[src/rtl/fetch_stage.sv]
// Instruction fetch stage: issues one imem read per cycle under a 2-credit
// limit, buffers returned {instr, pc} pairs in a 2-entry FIFO toward decode.
module fetch_stage #(
    parameter int unsigned WIDTH = 12,
    parameter int unsigned IW    = 32
) (
    input  logic             clk,
    input  logic             reset,
    input  logic [WIDTH-1:0] pc_cur,
    output logic             pc_write,
    output logic [WIDTH-1:0] pc_next,
    output logic             imem_req,
    output logic [WIDTH-1:0] imem_addr,
    input  logic             imem_rvalid,
    input  logic [IW-1:0]    imem_rdata,
    input  logic             redirect,
    input  logic [WIDTH-1:0] redirect_pc,
    output logic             id_valid,
    input  logic             id_ready,
    output logic [IW-1:0]    id_instr,
    output logic [WIDTH-1:0] id_pc
);

    localparam int unsigned DEPTH   = 2;
    localparam int unsigned CNT_W   = 2;
    localparam int unsigned OCC_W   = 3;
    localparam int unsigned PC_STEP = 4;

    typedef enum logic [1:0] {
        ST_RST  = 2'd0,
        ST_BOOT = 2'd1,
        ST_RUN  = 2'd2
    } state_t;

    typedef struct packed {
        logic [IW-1:0]    instr;
        logic [WIDTH-1:0] pc;
    } entry_t;

    state_t           state_q, state_d;
    logic [CNT_W-1:0] count_q, count_d;
    logic             rd_ptr_q, rd_ptr_d;
    logic             wr_ptr_q, wr_ptr_d;
    entry_t           fifo_q [DEPTH];
    entry_t           fifo_d [DEPTH];
    logic             infl_valid_q, infl_valid_d;
    logic [WIDTH-1:0] infl_pc_q, infl_pc_d;
    logic             infl_epoch_q, infl_epoch_d;
    logic             epoch_q, epoch_d;

    logic             redirect_en;
    logic             pop;
    logic             push;
    logic [OCC_W-1:0] occupancy;
    logic             credit_ok;

    // Redirects are meaningless while the block is held in reset.
    assign redirect_en = redirect & ~reset;
    assign pop         = (count_q != '0) & id_ready;
    assign push        = imem_rvalid & infl_valid_q & (infl_epoch_q == epoch_q);

    // Slot freed by this cycle's pop is reusable at once, giving 1 instr/cycle.
    assign occupancy = OCC_W'(count_q) + OCC_W'(infl_valid_q) - OCC_W'(pop);
    assign credit_ok = occupancy < OCC_W'(DEPTH);

    assign imem_addr = pc_cur;
    assign pc_write  = imem_req | redirect_en;
    assign pc_next   = redirect ? redirect_pc : pc_cur + WIDTH'(PC_STEP);

    assign id_valid  = (count_q != '0);
    assign id_instr  = fifo_q[rd_ptr_q].instr;
    assign id_pc     = fifo_q[rd_ptr_q].pc;

    // FSM state register.
    always_ff @(posedge clk or posedge reset) begin
        if (reset) begin
            state_q <= ST_RST;
        end else begin
            state_q <= state_d;
        end
    end

    // FSM next state and request generation.
    always_comb begin
        state_d  = state_q;
        imem_req = 1'b0;
        case (state_q)
            ST_RST: begin
                state_d = ST_BOOT;
            end
            ST_BOOT: begin
                state_d = ST_RUN;
            end
            ST_RUN: begin
                imem_req = ~redirect & credit_ok;
            end
            default: begin
                state_d = ST_RST;
            end
        endcase
    end

    // FIFO, in-flight tracking and epoch next-state.
    always_comb begin
        count_d      = count_q;
        rd_ptr_d     = rd_ptr_q;
        wr_ptr_d     = wr_ptr_q;
        fifo_d       = fifo_q;
        epoch_d      = epoch_q;
        infl_valid_d = imem_req;
        infl_pc_d    = infl_pc_q;
        infl_epoch_d = infl_epoch_q;

        if (imem_req) begin
            infl_pc_d    = pc_cur;
            infl_epoch_d = epoch_q;
        end

        if (redirect_en) begin
            // Flush wins over any same-cycle push or pop.
            count_d  = '0;
            rd_ptr_d = 1'b0;
            wr_ptr_d = 1'b0;
            epoch_d  = ~epoch_q;
        end else begin
            if (push) begin
                fifo_d[wr_ptr_q].instr = imem_rdata;
                fifo_d[wr_ptr_q].pc    = infl_pc_q;
                wr_ptr_d               = ~wr_ptr_q;
            end
            if (pop) begin
                rd_ptr_d = ~rd_ptr_q;
            end
            count_d = count_q + CNT_W'(push) - CNT_W'(pop);
        end
    end

    // Datapath registers.
    always_ff @(posedge clk or posedge reset) begin
        if (reset) begin
            count_q      <= '0;
            rd_ptr_q     <= 1'b0;
            wr_ptr_q     <= 1'b0;
            epoch_q      <= 1'b0;
            infl_valid_q <= 1'b0;
            infl_pc_q    <= '0;
            infl_epoch_q <= 1'b0;
            for (int unsigned i = 0; i < DEPTH; i++) begin
                fifo_q[i] <= '0;
            end
        end else begin
            count_q      <= count_d;
            rd_ptr_q     <= rd_ptr_d;
            wr_ptr_q     <= wr_ptr_d;
            epoch_q      <= epoch_d;
            infl_valid_q <= infl_valid_d;
            infl_pc_q    <= infl_pc_d;
            infl_epoch_q <= infl_epoch_d;
            fifo_q       <= fifo_d;
        end
    end

endmodule
[config.mk]
export PLATFORM = asap7
export DESIGN_NAME = fetch_stage
export DESIGN_NICKNAME = d
export VERILOG_FILES = /design/src/rtl/fetch_stage.sv
export SDC_FILE = /design/constraint.sdc
export NUM_CORES = 1
export LEC_CHECK = 0
export BUFFER_PORTS_ARGS = -buffer_cell BUFx2_ASAP7_75t_R
export CAP_MARGIN = 0
export CORE_MARGIN = 1
export CORE_UTILIZATION = 45
export CORNER = BC
export CTS_BUF_LIST = BUFx4_ASAP7_75t_R BUFx8_ASAP7_75t_R BUFx16f_ASAP7_75t_R
export DETAILED_ROUTE_END_ITERATION = 10
export PLACE_DENSITY = 0.68
export REMOVE_ABC_BUFFERS = 1
export SETUP_SLACK_MARGIN = 40.0
export SYNTH_ARGS = -nofsm -noshare
export SYNTH_HDL_FRONTEND = slang
export SYNTH_SLANG_ARGS = --single-unit
[constraint.sdc]
# times in ps, capacitances in fF
create_clock -name clk -period 569 [get_ports clk]
set_input_delay 113.8 -clock clk [delete_from_list [all_inputs] [get_ports clk]]
set_output_delay 113.8 -clock clk [all_outputs]
set_load 2 [all_outputs]
==> results of run 1 <==
power breakdown:
group          switching (uW)  total [uW]  internal (uW)
Sequential               74.8         553            479
Combinational             367         770            403
Clock                    92.7         154           61.0
Total                     535        1480            942
kinds of logic (layout without fill, tap and decap cells):
group	count (synthesis)	in the layout	share of synthesized area
AOI/OAI and AO/OA	207	207	0.242
xor gates and xnor gates	10	10	0.0187
buffers and inverters	152	243	0.105
DFF	109	109	0.477
other	1	109	0.000505
and+or+nand+nor	148	148	0.156
cell usage in the layout, fill, tap and decap left out:
| master | netlist | layout |
|---|---|---|
| OA21x2 | 140 | 140 |
| BUFx2 | 43 | 131 |
| DFFASRHQNx1 | 109 | 109 |
| TIEHIx1 | 1 | 109 |
| INVx1 | 91 | 90 |
| OR3x1 | 54 | 54 |
| NAND2x1 | 50 | 50 |
| AO21x1 | 43 | 43 |
| AOI21x1 | 20 | 20 |
| AND3x1 | 15 | 15 |
| AND2x2 | 12 | 12 |
| BUFx4 | 0 | 10 |
| XOR2x2 | 6 | 6 |
| INVx2 | 1 | 4 |
| NOR2x1 | 4 | 4 |
| XNOR2x2 | 3 | 3 |
| BUFx3 | 11 | 3 |
| OAI21x1 | 2 | 2 |
| OR2x2 | 2 | 2 |
| AND5x1 | 2 | 2 |
| AO221x1 | 2 | 2 |
| INVx3 | 0 | 2 |
| BUFx8 | 0 | 2 |
| XOR2x1 | 1 | 1 |
| NOR3x1 | 1 | 1 |
| NAND2x2 | 1 | 1 |
| OR4x1 | 1 | 1 |
| OR3x2 | 1 | 1 |
| NOR2x2 | 1 | 1 |
| AND5x2 | 1 | 1 |
| AND4x1 | 1 | 1 |
| NAND3x1 | 1 | 1 |
| AND4x2 | 1 | 1 |
| BUFx6f | 5 | 1 |
worst paths after layout:
kind                                                  to
worst max-delay path                            pc_write
worst min-delay path              fifo_q[45]$_DFFE_PP0P_
worst max register to register     fifo_q[7]$_DFFE_PP0P_
worst min register to register    fifo_q[45]$_DFFE_PP0P_
max in group asynchronous         fifo_q[78]$_DFFE_PP0P_
min in group asynchronous       infl_epoch_q$_DFFE_PP0P_
stage by stage:
step	setup WS, ps	setup TNS, ps	power (uW)	area, sq um
floorplan	-20.9	-910	1170	86.2
global placement	164	0	1330	99.1
detailed placement	160	0	1330	99.1
CTS	160	0	1480	101
global route	153	0	1530	101
finish	161	0	1480	101
layout make-up:
| cell class | count | share of cell area |
|---|---|---|
| flip-flops and latches | 109 | 0.410 |
| inverters | 92 | 0.0402 |
| multi-input cells | 365 | 0.358 |
| clock buffers | 12 | 0.0136 |
| well taps | 102 | 0.0295 |
| repair buffers | 135 | 0.0988 |
| clock inverters | 4 | 0.00260 |
| tie cells | 109 | 0.0473 |
worst register-to-register path: stages (launching register included):
cell	delay, ps
DFFASRHQNx1	57
XOR2x1	25
OR3x2	72
NOR2x2	95
OA21x2	41
registers in the layout, indices dropped and copies added (netlist names):
register	flops
fifo_q	88
infl_epoch_q	1
epoch_q	1
rd_ptr_q	1
count_q	2
state_q	2
infl_pc_q	12
infl_valid_q	1
wr_ptr_q	1
layer usage:
metal / global-route usage / routed length [microns] / up-vias
M5: 0.0262 / 59 / 0
M4: 0.0387 / 231 / 55
M3: 0.168 / 817 / 392
M1: - / - / 2306
M2: 0.201 / 672 / 3471
M7: 0 / 0 / -
M6: 0 / 0 / 0
==> qor.yml, run 1 <==
run_status:
  outcome: "finished, final reports clean"
setup_path:
  worst_path_max_delay_cell: "OR4x1"
  crit_start: "redirect"
  critical_path.startpoint_type: "input pin"
  cp_slowest_stage_delay_ps: 58
  cpLargestDelayFamily: "simple AND/OR/NAND/NOR gates"
  critical_path_class: "in -> out"
  worst_r2r_path_depth: 4
  worst-path-buf-inv: 2
  required_ps: 455
  cpMostUsedCell: "BUFx2"
  cp.arrival_ps: 294
  cp_cell_sequence: "BUFx2 > OR4x1 > NOR2x1 > AO21x1 > BUFx2"
  endpoint_kind: "output pin"
  crit_cells: 5
  reg2reg_from: "epoch_q$_DFFE_PP0P_"
  worstPathMaxFanout: 19
  ff2ff_setup_slack_ps: 265
cts:
  clock_latency_ps: 50
  cts_buffer_depth: 2
  cts_tree: "built"
  numClockSinks: 109
  cts_made_buffers: 9
  cts.clk_slew.worst_paths_ps: 22
  hold_buffers: 0
  htreeDepth: 3
  root_buffer: "BUFx4"
  cts_resized: 0
  cts_setup_buffers: 0
floorplan:
  io_pins: 132
  core_sq_um: 190
  core.rowCount: 51
  die_x_microns: 15.9
  initial_core_util: 0.455
  dieArea_sq_um: 252
  die-height_microns: 15.9
drt:
  drt_iter0_drc: 144
  ant_nets: 0
  vias_per_cell: 6.71
  vias: 6224
  drc: 0
  wl_per_cell_microns: 1.92
  dr.pass1.iters: 3
  wl_microns: 1780
layout:
  multi_input_area_sq_um: 36.1
  diodes: 0
  layoutNonFillerInstCount: 928
  final_util: 0.529
  finalNetCount: 882
  drive_gt1_frac: 0.389
  num-fill-cells: 1044
  regArea_sq_um: 41.3
  syn_to_final_growth_pct: 16.4
grt:
  grt_max_degree: 89
  grt_pass1_wl_microns: 2870
  grt_pass1_vias: 6037
  grt_usage: 0.0877
  grt.overflow.total: 0
sta:
  min_period_ps: 408
  finalHoldViolCount: 0
  rsz0062_at_grt: "false"
  drv_slew: 0
  setup-violations-final: 0
  fmax_mhz: 2450
  max-slew-margin-rel: 0.420
  tightest_slew_ps: 186
  finalClockSkew_ps: 3.52
  hold-worst-slack_ps: 40.5
  fin_crit_sh: 0.717
synth:
  syn_area_sq_um: 86.6
  synth-async-reset-ratio: 1.00
  synth_area_leaders: "DFFASRHQNx1 48%, OA21x2 17%, OR3x1 5.5%, NAND2x1 5.1%, INVx1 4.6%"
  synth_largest_area_cell: "DFFASRHQNx1"
  yosysWarnings: 1
  ys.flop_type: "DFFASRHQNx1"
  yosysMostFrequentCell: "OA21x2"
  synth_cell_types: 32
  ys_top_cells_by_count: "140 x OA21x2, 109 x DFFASRHQNx1, 91 x INVx1, 54 x OR3x1, 50 x NAND2x1"
  synth-seq-area-share: 0.477
  ys_ff_latch: 109
  synthCells: 627
  synth_top_cell_area_share: 0.477
  syn_area_per_cell_sq_um: 0.138
power_and_ir_drop:
  power_density_mw_per_mm2: 14700
  ir_worst_vdd_mv: 3.43
  power_leakage_uw: 0.0475
placed_design:
  dp.cells: 912
  dp_hpwl_microns: 1140
  gp_congestion: 0.549
  numPortBuffers: 131
hold_path:
  whs_path_depth: 1
  min_from: "fifo_q[45]$_DFFE_PP0P_"
  hp-class: "reg -> reg"
run:
  drv_cap: 0
No activity file was read; power rests on OpenSTA's default activity.
==> run 2: changes to the inputs <==
==> constraint.sdc (replaced) <==
# times in ps, capacitances in fF
create_clock -name clk -period 380 [get_ports clk]
set_input_delay 76 -clock clk [delete_from_list [all_inputs] [get_ports clk]]
set_output_delay 76 -clock clk [all_outputs]
set_load 2 [all_outputs]
==> qor.yml, run 2 (synthesized netlist as in run 1, its figures left out) <==
setup_path:
  cp_cell_sequence: "BUFx3 > NAND2x1 > OA21x2 > BUFx2"  # was BUFx2 > OR4x1 > NOR2x1 > AO21x1 > BUFx2
  cp.arrival_ps: 229  # was 294 ps
  crit_path_end: "id_instr[15]"  # was pc_write
  required_ps: 304  # was 455 ps
  reg2reg_to: "fifo_q[73]$_DFFE_PP0P_"  # was fifo_q[7]$_DFFE_PP0P_
  crit_start: "rd_ptr_q$_DFFE_PP0P_"  # was redirect
  worstPathMaxFanout: 52  # was 19
  critical_path_class: "reg -> out"  # was in -> out
  cpLargestDelayFamily: "buffers and inverters"  # was simple AND/OR/NAND/NOR gates
  crit_cells: 4  # was 5
  worst-path-buf-inv: 2  # unchanged
  critical_path.startpoint_type: "register"  # was input pin
  worst_r2r_path_depth: 4  # unchanged
  cp_slowest_stage_delay_ps: 45  # was 58 ps
  ff2ff_setup_slack_ps: 153  # was 265 ps
  endpoint_kind: "output pin"  # unchanged
  reg2reg_from: "epoch_q$_DFFE_PP0P_"  # unchanged
  worst_path_max_delay_cell: "DFFASRHQNx1"  # was OR4x1
sta:
  rsz0062_at_grt: "false"  # unchanged
  finalHoldViolCount: 0  # unchanged
  max-slew-margin-rel: 0.311  # was 0.420
  min_period_ps: 305
  fin_setup_tns_ps: 0  # unchanged
  finalClockSkew_ps: 4.24  # was 3.52 ps
  drv_slew: 0  # unchanged
  fin_crit_sh: 0.802
  tightest_slew_ps: 221  # was 186 ps
  fmax_mhz: 3280
  setup-violations-final: 0  # unchanged
floorplan:
  core_sq_um: 190  # unchanged
  core.rowCount: 51  # unchanged
  initial_core_util: 0.455  # unchanged
  die_x_microns: 15.9  # unchanged
  io_pins: 132  # unchanged
  die-height_microns: 15.9  # unchanged
  dieArea_sq_um: 252  # unchanged
power_and_ir_drop:
  power_leakage_uw: 0.0478  # was 0.0475 uW
  ir_worst_vdd_mv: 5.44  # was 3.43 mV
  power_density_mw_per_mm2: 21900  # was 14700 mW/mm^2
drt:
  drt_iter0_drc: 121  # was 144
  wl_m4_microns: 229  # was 231 microns
  ant_nets: 0  # unchanged
  wl_per_cell_microns: 1.94  # was 1.92 microns
  wl_m3_microns: 835  # was 817 microns
  dr.pass1.iters: 4  # was 3
  drc: 0  # unchanged
  vias: 6181  # was 6224
  routedLengthm2_microns: 686  # was 672 microns
  wl_microns: 1810  # was 1780 microns
  vias_per_cell: 6.63  # was 6.71
layout:
  top_regs: "fifo_q x88, infl_pc_q x12"  # unchanged
  layout_common_cells: "140 x OA21x2, 131 x BUFx2, 109 x DFFASRHQNx1, 109 x TIEHIx1, 90 x INVx1"  # unchanged
  diodes: 0  # unchanged
  regMostFlops: "fifo_q"  # unchanged
  final_util: 0.531  # was 0.529
  syn_to_final_growth_pct: 16.8  # was 16.4%
  largest_reg_flops: 88  # unchanged
  finalNetCount: 886  # was 882
  final_common_cell: "OA21x2"  # unchanged
  fin_area_sq_um: 101  # about the same
  drive_gt1_frac: 0.392  # was 0.389
cts:
  cts_setup_buffers: 0  # unchanged
  hold_buffers: 0  # unchanged
  root_buffer: "BUFx4"  # unchanged
  cts_resized: 0  # unchanged
  numClockSinks: 109  # unchanged
  clock_latency_ps: 50  # about the same
  cts_buffer_depth: 2  # unchanged
  cts_tree: "built"  # unchanged
  htreeDepth: 3  # unchanged
  cts.clk_slew.worst_paths_ps: 23  # was 22 ps
  cts_made_buffers: 9  # unchanged
grt:
  grt.overflow.total: 0  # unchanged
  grt_pass1_wl_microns: 2880  # was 2870 microns
  grt_usage: 0.0889  # was 0.0877
  grt_pass1_vias: 6007  # was 6037
  grt_max_degree: 111  # was 89
placed_design:
  numPortBuffers: 131  # unchanged
  gp_congestion: 0.551  # was 0.549
  dp_hpwl_microns: 1150  # was 1140 microns
  place_area_sq_um: 99.5  # was 99.1 sq um
hold_path:
  hp-class: "in -> reg"  # was reg -> reg
run:
  drv_cap: 0  # unchanged
run_status:
  outcome: "finished, final reports clean"  # unchanged
## run 2: worst min-delay path by stage
| stage | from | endpoint | slack [ps] | cells after the start |
|---|---|---|---|---|
| 4_1_cts | imem_rdata[14] | fifo_q[70]$_DFFE_PP0P_ | 37 | 2 |
| 5_1_grt | imem_rdata[6] | fifo_q[62]$_DFFE_PP0P_ | 36 | 2 |
| 3_5_place_dp | fifo_q[44]$_DFFE_PP0P_ | fifo_q[44]$_DFFE_PP0P_ | 40 | 1 |
| 3_3_place_gp | fifo_q[45]$_DFFE_PP0P_ | fifo_q[45]$_DFFE_PP0P_ | 40 | 1 |
| 2_1_floorplan | fifo_q[44]$_DFFE_PP0P_ | fifo_q[44]$_DFFE_PP0P_ | 38 | 1 |
| 6_report | imem_rdata[14] | fifo_q[70]$_DFFE_PP0P_ | 39 | 2 |
## run 2: worst register-to-register path: stages (launching register included)
cell and delay (ps):
DFFASRHQNx1 55, XOR2x1 24, NOR3x1 20, NAND2x2 67, OA21x2 47
## run 2: area by class of cell
class / instances / area [sq um]
clock buffers: 12 / 1.30
clock inverters: 4 / 0.277
fillers: 993 / 89.3
inverters: 92 / 4.05
multi-input cells: 365 / 36.1
flip-flops and latches: 109 / 41.3
well taps: 102 / 2.97
tie cells: 109 / 4.77
repair buffers: 139 / 10.3
## run 2: per-layer routing
layer / vias up / share of wire / global-route usage
M1: 2315 / - / -
M2: 3429 / 0.38 / 0.209
M3: 383 / 0.46 / 0.170
M4: 54 / 0.13 / 0.0349
M5: 0 / 0.030 / 0.0257
M6: 0 / 0 / 0
M7: - / 0 / 0
## run 2: where the power goes
part | leakage [uW] | switching, uW | internal, uW
clock | 0.00117 | 141 | 86.0
sequential | 0.0131 | 111 | 717
combinational | 0.0335 | 553 | 604
total | 0.0478 | 805 | 1410
## run 2: stage by stage
stage               hold WS [ps]  instances  worst slack, ps  power [uW]
floorplan                   38.4        675             -172        1750
detailed placement          40.2        916             89.5        2000
global route                35.7        932             63.3        2290
finish                      38.7        932             75.3        2210
CTS                         37.1        932             73.5        2220
global placement            39.8        916             91.4        1990
==> run 3: changes to the inputs <==
--- a/config.mk
+++ b/config.mk
@@ -5,6 +5,7 @@
 export SDC_FILE = /design/constraint.sdc
 export NUM_CORES = 1
 export LEC_CHECK = 0
+export ABC_AREA = 1
 export BUFFER_PORTS_ARGS = -buffer_cell BUFx2_ASAP7_75t_R
 export CAP_MARGIN = 0
 export CORE_MARGIN = 1
@@ -12,7 +13,7 @@
 export CORNER = BC
 export CTS_BUF_LIST = BUFx4_ASAP7_75t_R BUFx8_ASAP7_75t_R BUFx16f_ASAP7_75t_R
 export DETAILED_ROUTE_END_ITERATION = 10
-export PLACE_DENSITY = 0.68
+export PLACE_DENSITY = 0.69
 export REMOVE_ABC_BUFFERS = 1
 export SETUP_SLACK_MARGIN = 40.0
 export SYNTH_ARGS = -nofsm -noshare
==> constraint.sdc (replaced) <==
# times in ps, capacitances in fF
create_clock -name clk -period 290 [get_ports clk]
set_input_delay 58 -clock clk [delete_from_list [all_inputs] [get_ports clk]]
set_output_delay 58 -clock clk [all_outputs]
set_load 2 [all_outputs]
==> qor.yml, run 3 <==
cts:
  root_buffer: "BUFx4"  # unchanged
  cts_buffer_depth: 2  # unchanged
  hold_buffers: 0  # unchanged
  clock_latency_ps: 50  # about the same
  cts_tree: "built"  # unchanged
  cts_made_buffers: 9  # unchanged
  numClockSinks: 109  # unchanged
  cts.clk_slew.worst_paths_ps: 22  # was 23 ps
  htreeDepth: 3  # unchanged
synth:
  synth_top_cell_area_share: 0.493  # was 0.477
  synth-seq-area-share: 0.493  # was 0.477
  yosysMostFrequentCell: "DFFASRHQNx1"  # was OA21x2
  synth_area_leaders: "DFFASRHQNx1 49%, NAND2x1 9.2%, AO21x1 8.1%, OA21x2 8.0%, NOR2x1 6.4%"  # was DFFASRHQNx1 48%, OA21x2 17%, OR3x1 5.5%, NAND2x1 5.1%, INVx1 4.6%
  ys_ff_latch: 109  # unchanged
  syn_area_sq_um: 83.8  # was 86.6 sq um
  synth_largest_area_cell: "DFFASRHQNx1"  # unchanged
  synth-async-reset-ratio: 1.00  # unchanged
  ys_top_cells_by_count: "109 x DFFASRHQNx1, 88 x NAND2x1, 78 x AO21x1, 66 x OA21x2, 61 x NOR2x1"  # was 140 x OA21x2, 109 x DFFASRHQNx1, 91 x INVx1, 54 x OR3x1, 50 x NAND2x1
  syn_area_per_cell_sq_um: 0.143  # was 0.138 sq um
  ys.flop_type: "DFFASRHQNx1"  # unchanged
  synthCells: 586  # was 627
  yosysWarnings: 1  # unchanged
  synth_cell_types: 26  # was 32
placed_design:
  gp_congestion: 0.564  # was 0.551
  numPortBuffers: 131  # unchanged
  dp_hpwl_microns: 1130  # was 1150 microns
floorplan:
  dieArea_sq_um: 245  # was 252 sq um
  io_pins: 132  # unchanged
  die-height_microns: 15.6  # was 15.9 microns
  die_x_microns: 15.6  # was 15.9 microns
  core.rowCount: 50  # was 51
  core_sq_um: 184  # was 190 sq um
  initial_core_util: 0.456  # was 0.455
power_and_ir_drop:
  internal_power_uw: 1810  # was 1410 uW
  p_switching_uw: 1090  # was 805 uW
  power_frac_comb: 0.509  # was 0.523
  power_density_mw_per_mm2: 28400  # was 21900 mW/mm^2
  clkPwrFrac: 0.098  # was 0.103
  seqPwrFrac: 0.393  # was 0.374
  power_leakage_uw: 0.0509  # was 0.0478 uW
  ir_worst_vdd_mv: 5.65  # was 5.44 mV
  switching_share: 0.377  # was 0.364
sta:
  tightest_slew_ps: 258  # was 221 ps
  setup-violations-final: 0  # unchanged
  fin_crit_sh: 0.846
  rsz0062_at_grt: "true"  # was false
  max-slew-margin-rel: 0.195  # was 0.311
  finalClockSkew_ps: 3.93  # was 4.24 ps
  drv_slew: 0  # unchanged
  fmax_mhz: 4080
  min_period_ps: 245
  finalHoldViolCount: 0  # unchanged
  hold-worst-slack_ps: 21.1  # was 38.7 ps
layout:
  syn_to_final_growth_pct: 21.7  # was 16.8%
  finalNetCount: 881  # was 886
  drive_gt1_frac: 0.334  # was 0.392
  largest_reg_flops: 88  # unchanged
  regMostFlops: "fifo_q"  # unchanged
  layout_common_cells: "131 x BUFx2, 109 x DFFASRHQNx1, 109 x TIEHIx1, 88 x NAND2x1, 78 x AO21x1"  # was 140 x OA21x2, 131 x BUFx2, 109 x DFFASRHQNx1, 109 x TIEHIx1, 90 x INVx1
  final_util: 0.555  # was 0.531
  diodes: 0  # unchanged
  final_common_cell: "BUFx2"  # was OA21x2
  top_regs: "fifo_q x88, infl_pc_q x12"  # unchanged
setup_path:
  cp_slowest_stage_delay_ps: 45  # about the same
  critical_path_class: "reg -> out"  # unchanged
  cp.arrival_ps: 187  # was 229 ps
  endpoint_kind: "output pin"  # unchanged
  worst_path_max_delay_cell: "DFFASRHQNx1"  # unchanged
  worst-path-buf-inv: 2  # unchanged
  worstPathMaxFanout: 5  # was 52
  cpLargestDelayFamily: "flip-flops"  # was buffers and inverters
  cp_cell_sequence: "BUFx6f > NAND2x2 > OAI21x1 > AND3x4 > AO21x1 > BUFx2"  # was BUFx3 > NAND2x1 > OA21x2 > BUFx2
  critical_path.startpoint_type: "register"  # unchanged
  required_ps: 232  # was 304 ps
run_status:
  outcome: "finished, final reports clean"  # unchanged
drt:
  vias_per_cell: 6.20  # was 6.63
  wl_microns: 1580  # was 1810 microns
  vias: 5721  # was 6181
  wl_per_cell_microns: 1.71  # was 1.94 microns
  drt_iter0_drc: 123  # was 121
  drc: 0  # unchanged
  dr.pass1.iters: 2  # was 4
  ant_nets: 0  # unchanged
grt:
  grt_pass1_wl_microns: 2620  # was 2880 microns
  grt_usage: 0.0804  # was 0.0889
  grt_max_degree: 110  # was 111
  grt.overflow.total: 0  # unchanged
  grt_pass1_vias: 5479  # was 6007
run:
  drv_cap: 0  # unchanged
hold_path:
  hp-class: "in -> reg"  # unchanged
-- run 3: changes by cell type in the layout (fill, tap and decap cells not counted), sizes merged, moves of 3 or more --
cell   before  now
OA21      140   66
NOR2        5   63
OR3        55    0
NAND2      51   93
AO21       43   78
INV        96   61
OAI21       2   33
BUF       151  175
AOI21      20    6
AND3       15    4
AND5        3    0
-- run 3: kinds of logic after synthesis --
group,Yosys count,share of synthesized area
other,1,0.000522
xor gates and xnor gates,8,0.0155
AOI/OAI and AO/OA,184,0.218
DFF,109,0.493
buffers and inverters,107,0.0803
and+or+nand+nor,177,0.193
-- run 3: what timing repair did --
item,CTS,global route
pin swaps,2,4
cloned,0,0
setup buffers,5,11
endpoints found under the hold margin,0,0
resized for setup,2,2
setup endpoints to repair,46,30
-- run 3: final cells by class --
type,count,area (sq um)
Fill cell,1019,81.7
Sequential cell,109,41.3
Multi-Input combinational cell,369,35.9
Timing Repair Buffer,163,13.1
Tie cell,109,4.77
Tap cell,100,2.92
Inverter,59,2.67
Clock buffer,12,1.30
Clock inverter,2,0.131
-- run 3: metal layers --
| layer | track usage | wire length [microns] | vias to the layer above |
|---|---|---|---|
| M3 | 0.148 | 723 | 306 |
| M7 | 0 | 0 | - |
| M4 | 0.0372 | 180 | 53 |
| M2 | 0.189 | 627 | 3159 |
| M1 | - | - | 2203 |
| M6 | 0 | 0 | 0 |
| M5 | 0.0229 | 46 | 0 |
-- run 3: worst paths after layout --
check,start,endpoint,slack (ps),cells after the start
setup / recovery,count_q[1]$_DFF_PP0_,pc_write,45,6
hold / removal,imem_rdata[23],fifo_q[35]$_DFFE_PP0P_,21,2
setup reg to reg,infl_valid_q$_DFF_PP0_,fifo_q[57]$_DFFE_PP0P_,48,8
hold reg to reg,infl_pc_q[2]$_DFFE_PP0P_,fifo_q[2]$_DFFE_PP0P_,43,1
max in group asynchronous,reset,fifo_q[73]$_DFFE_PP0P_,176,3
min in group asynchronous,reset,infl_valid_q$_DFF_PP0_,24,3
-- run 3: stage by stage --
step                      setup WS (ps)  TNS, ps  power, uW  cell area, sq um  cells
after floorplan                   -95.9    -3261       2310              84.5    646
after global placement             44.4        0       2570              98.9    893
after detailed placement           41.3        0       2590              98.9    893
after CTS                          41.0        0       2890               101    912
after global routing               36.3        0       3010               102    923
final                              44.8        0       2900               102    923
-- run 3: power by group through the flow --
stage / Combinational [uW] / Sequential (uW) / Clock, uW
4_1_cts: 1460 / 1140 / 290
6_report: 1480 / 1140 / 284
3_5_place_dp: 1400 / 1180 / 0
3_3_place_gp: 1390 / 1180 / 0
5_1_grt: 1550 / 1150 / 304
2_1_floorplan: 1090 / 1220 / 0
-- run 3: worst reg2reg max path: stages, from the launching register on --
cell and delay [ps]:
DFFASRHQNx1 56, INVx2 11, NAND2x2 11, INVx2 9, NAND2x2 13, NOR2x2 24
NAND2x2 39, BUFx6f 32, OA21x2 34
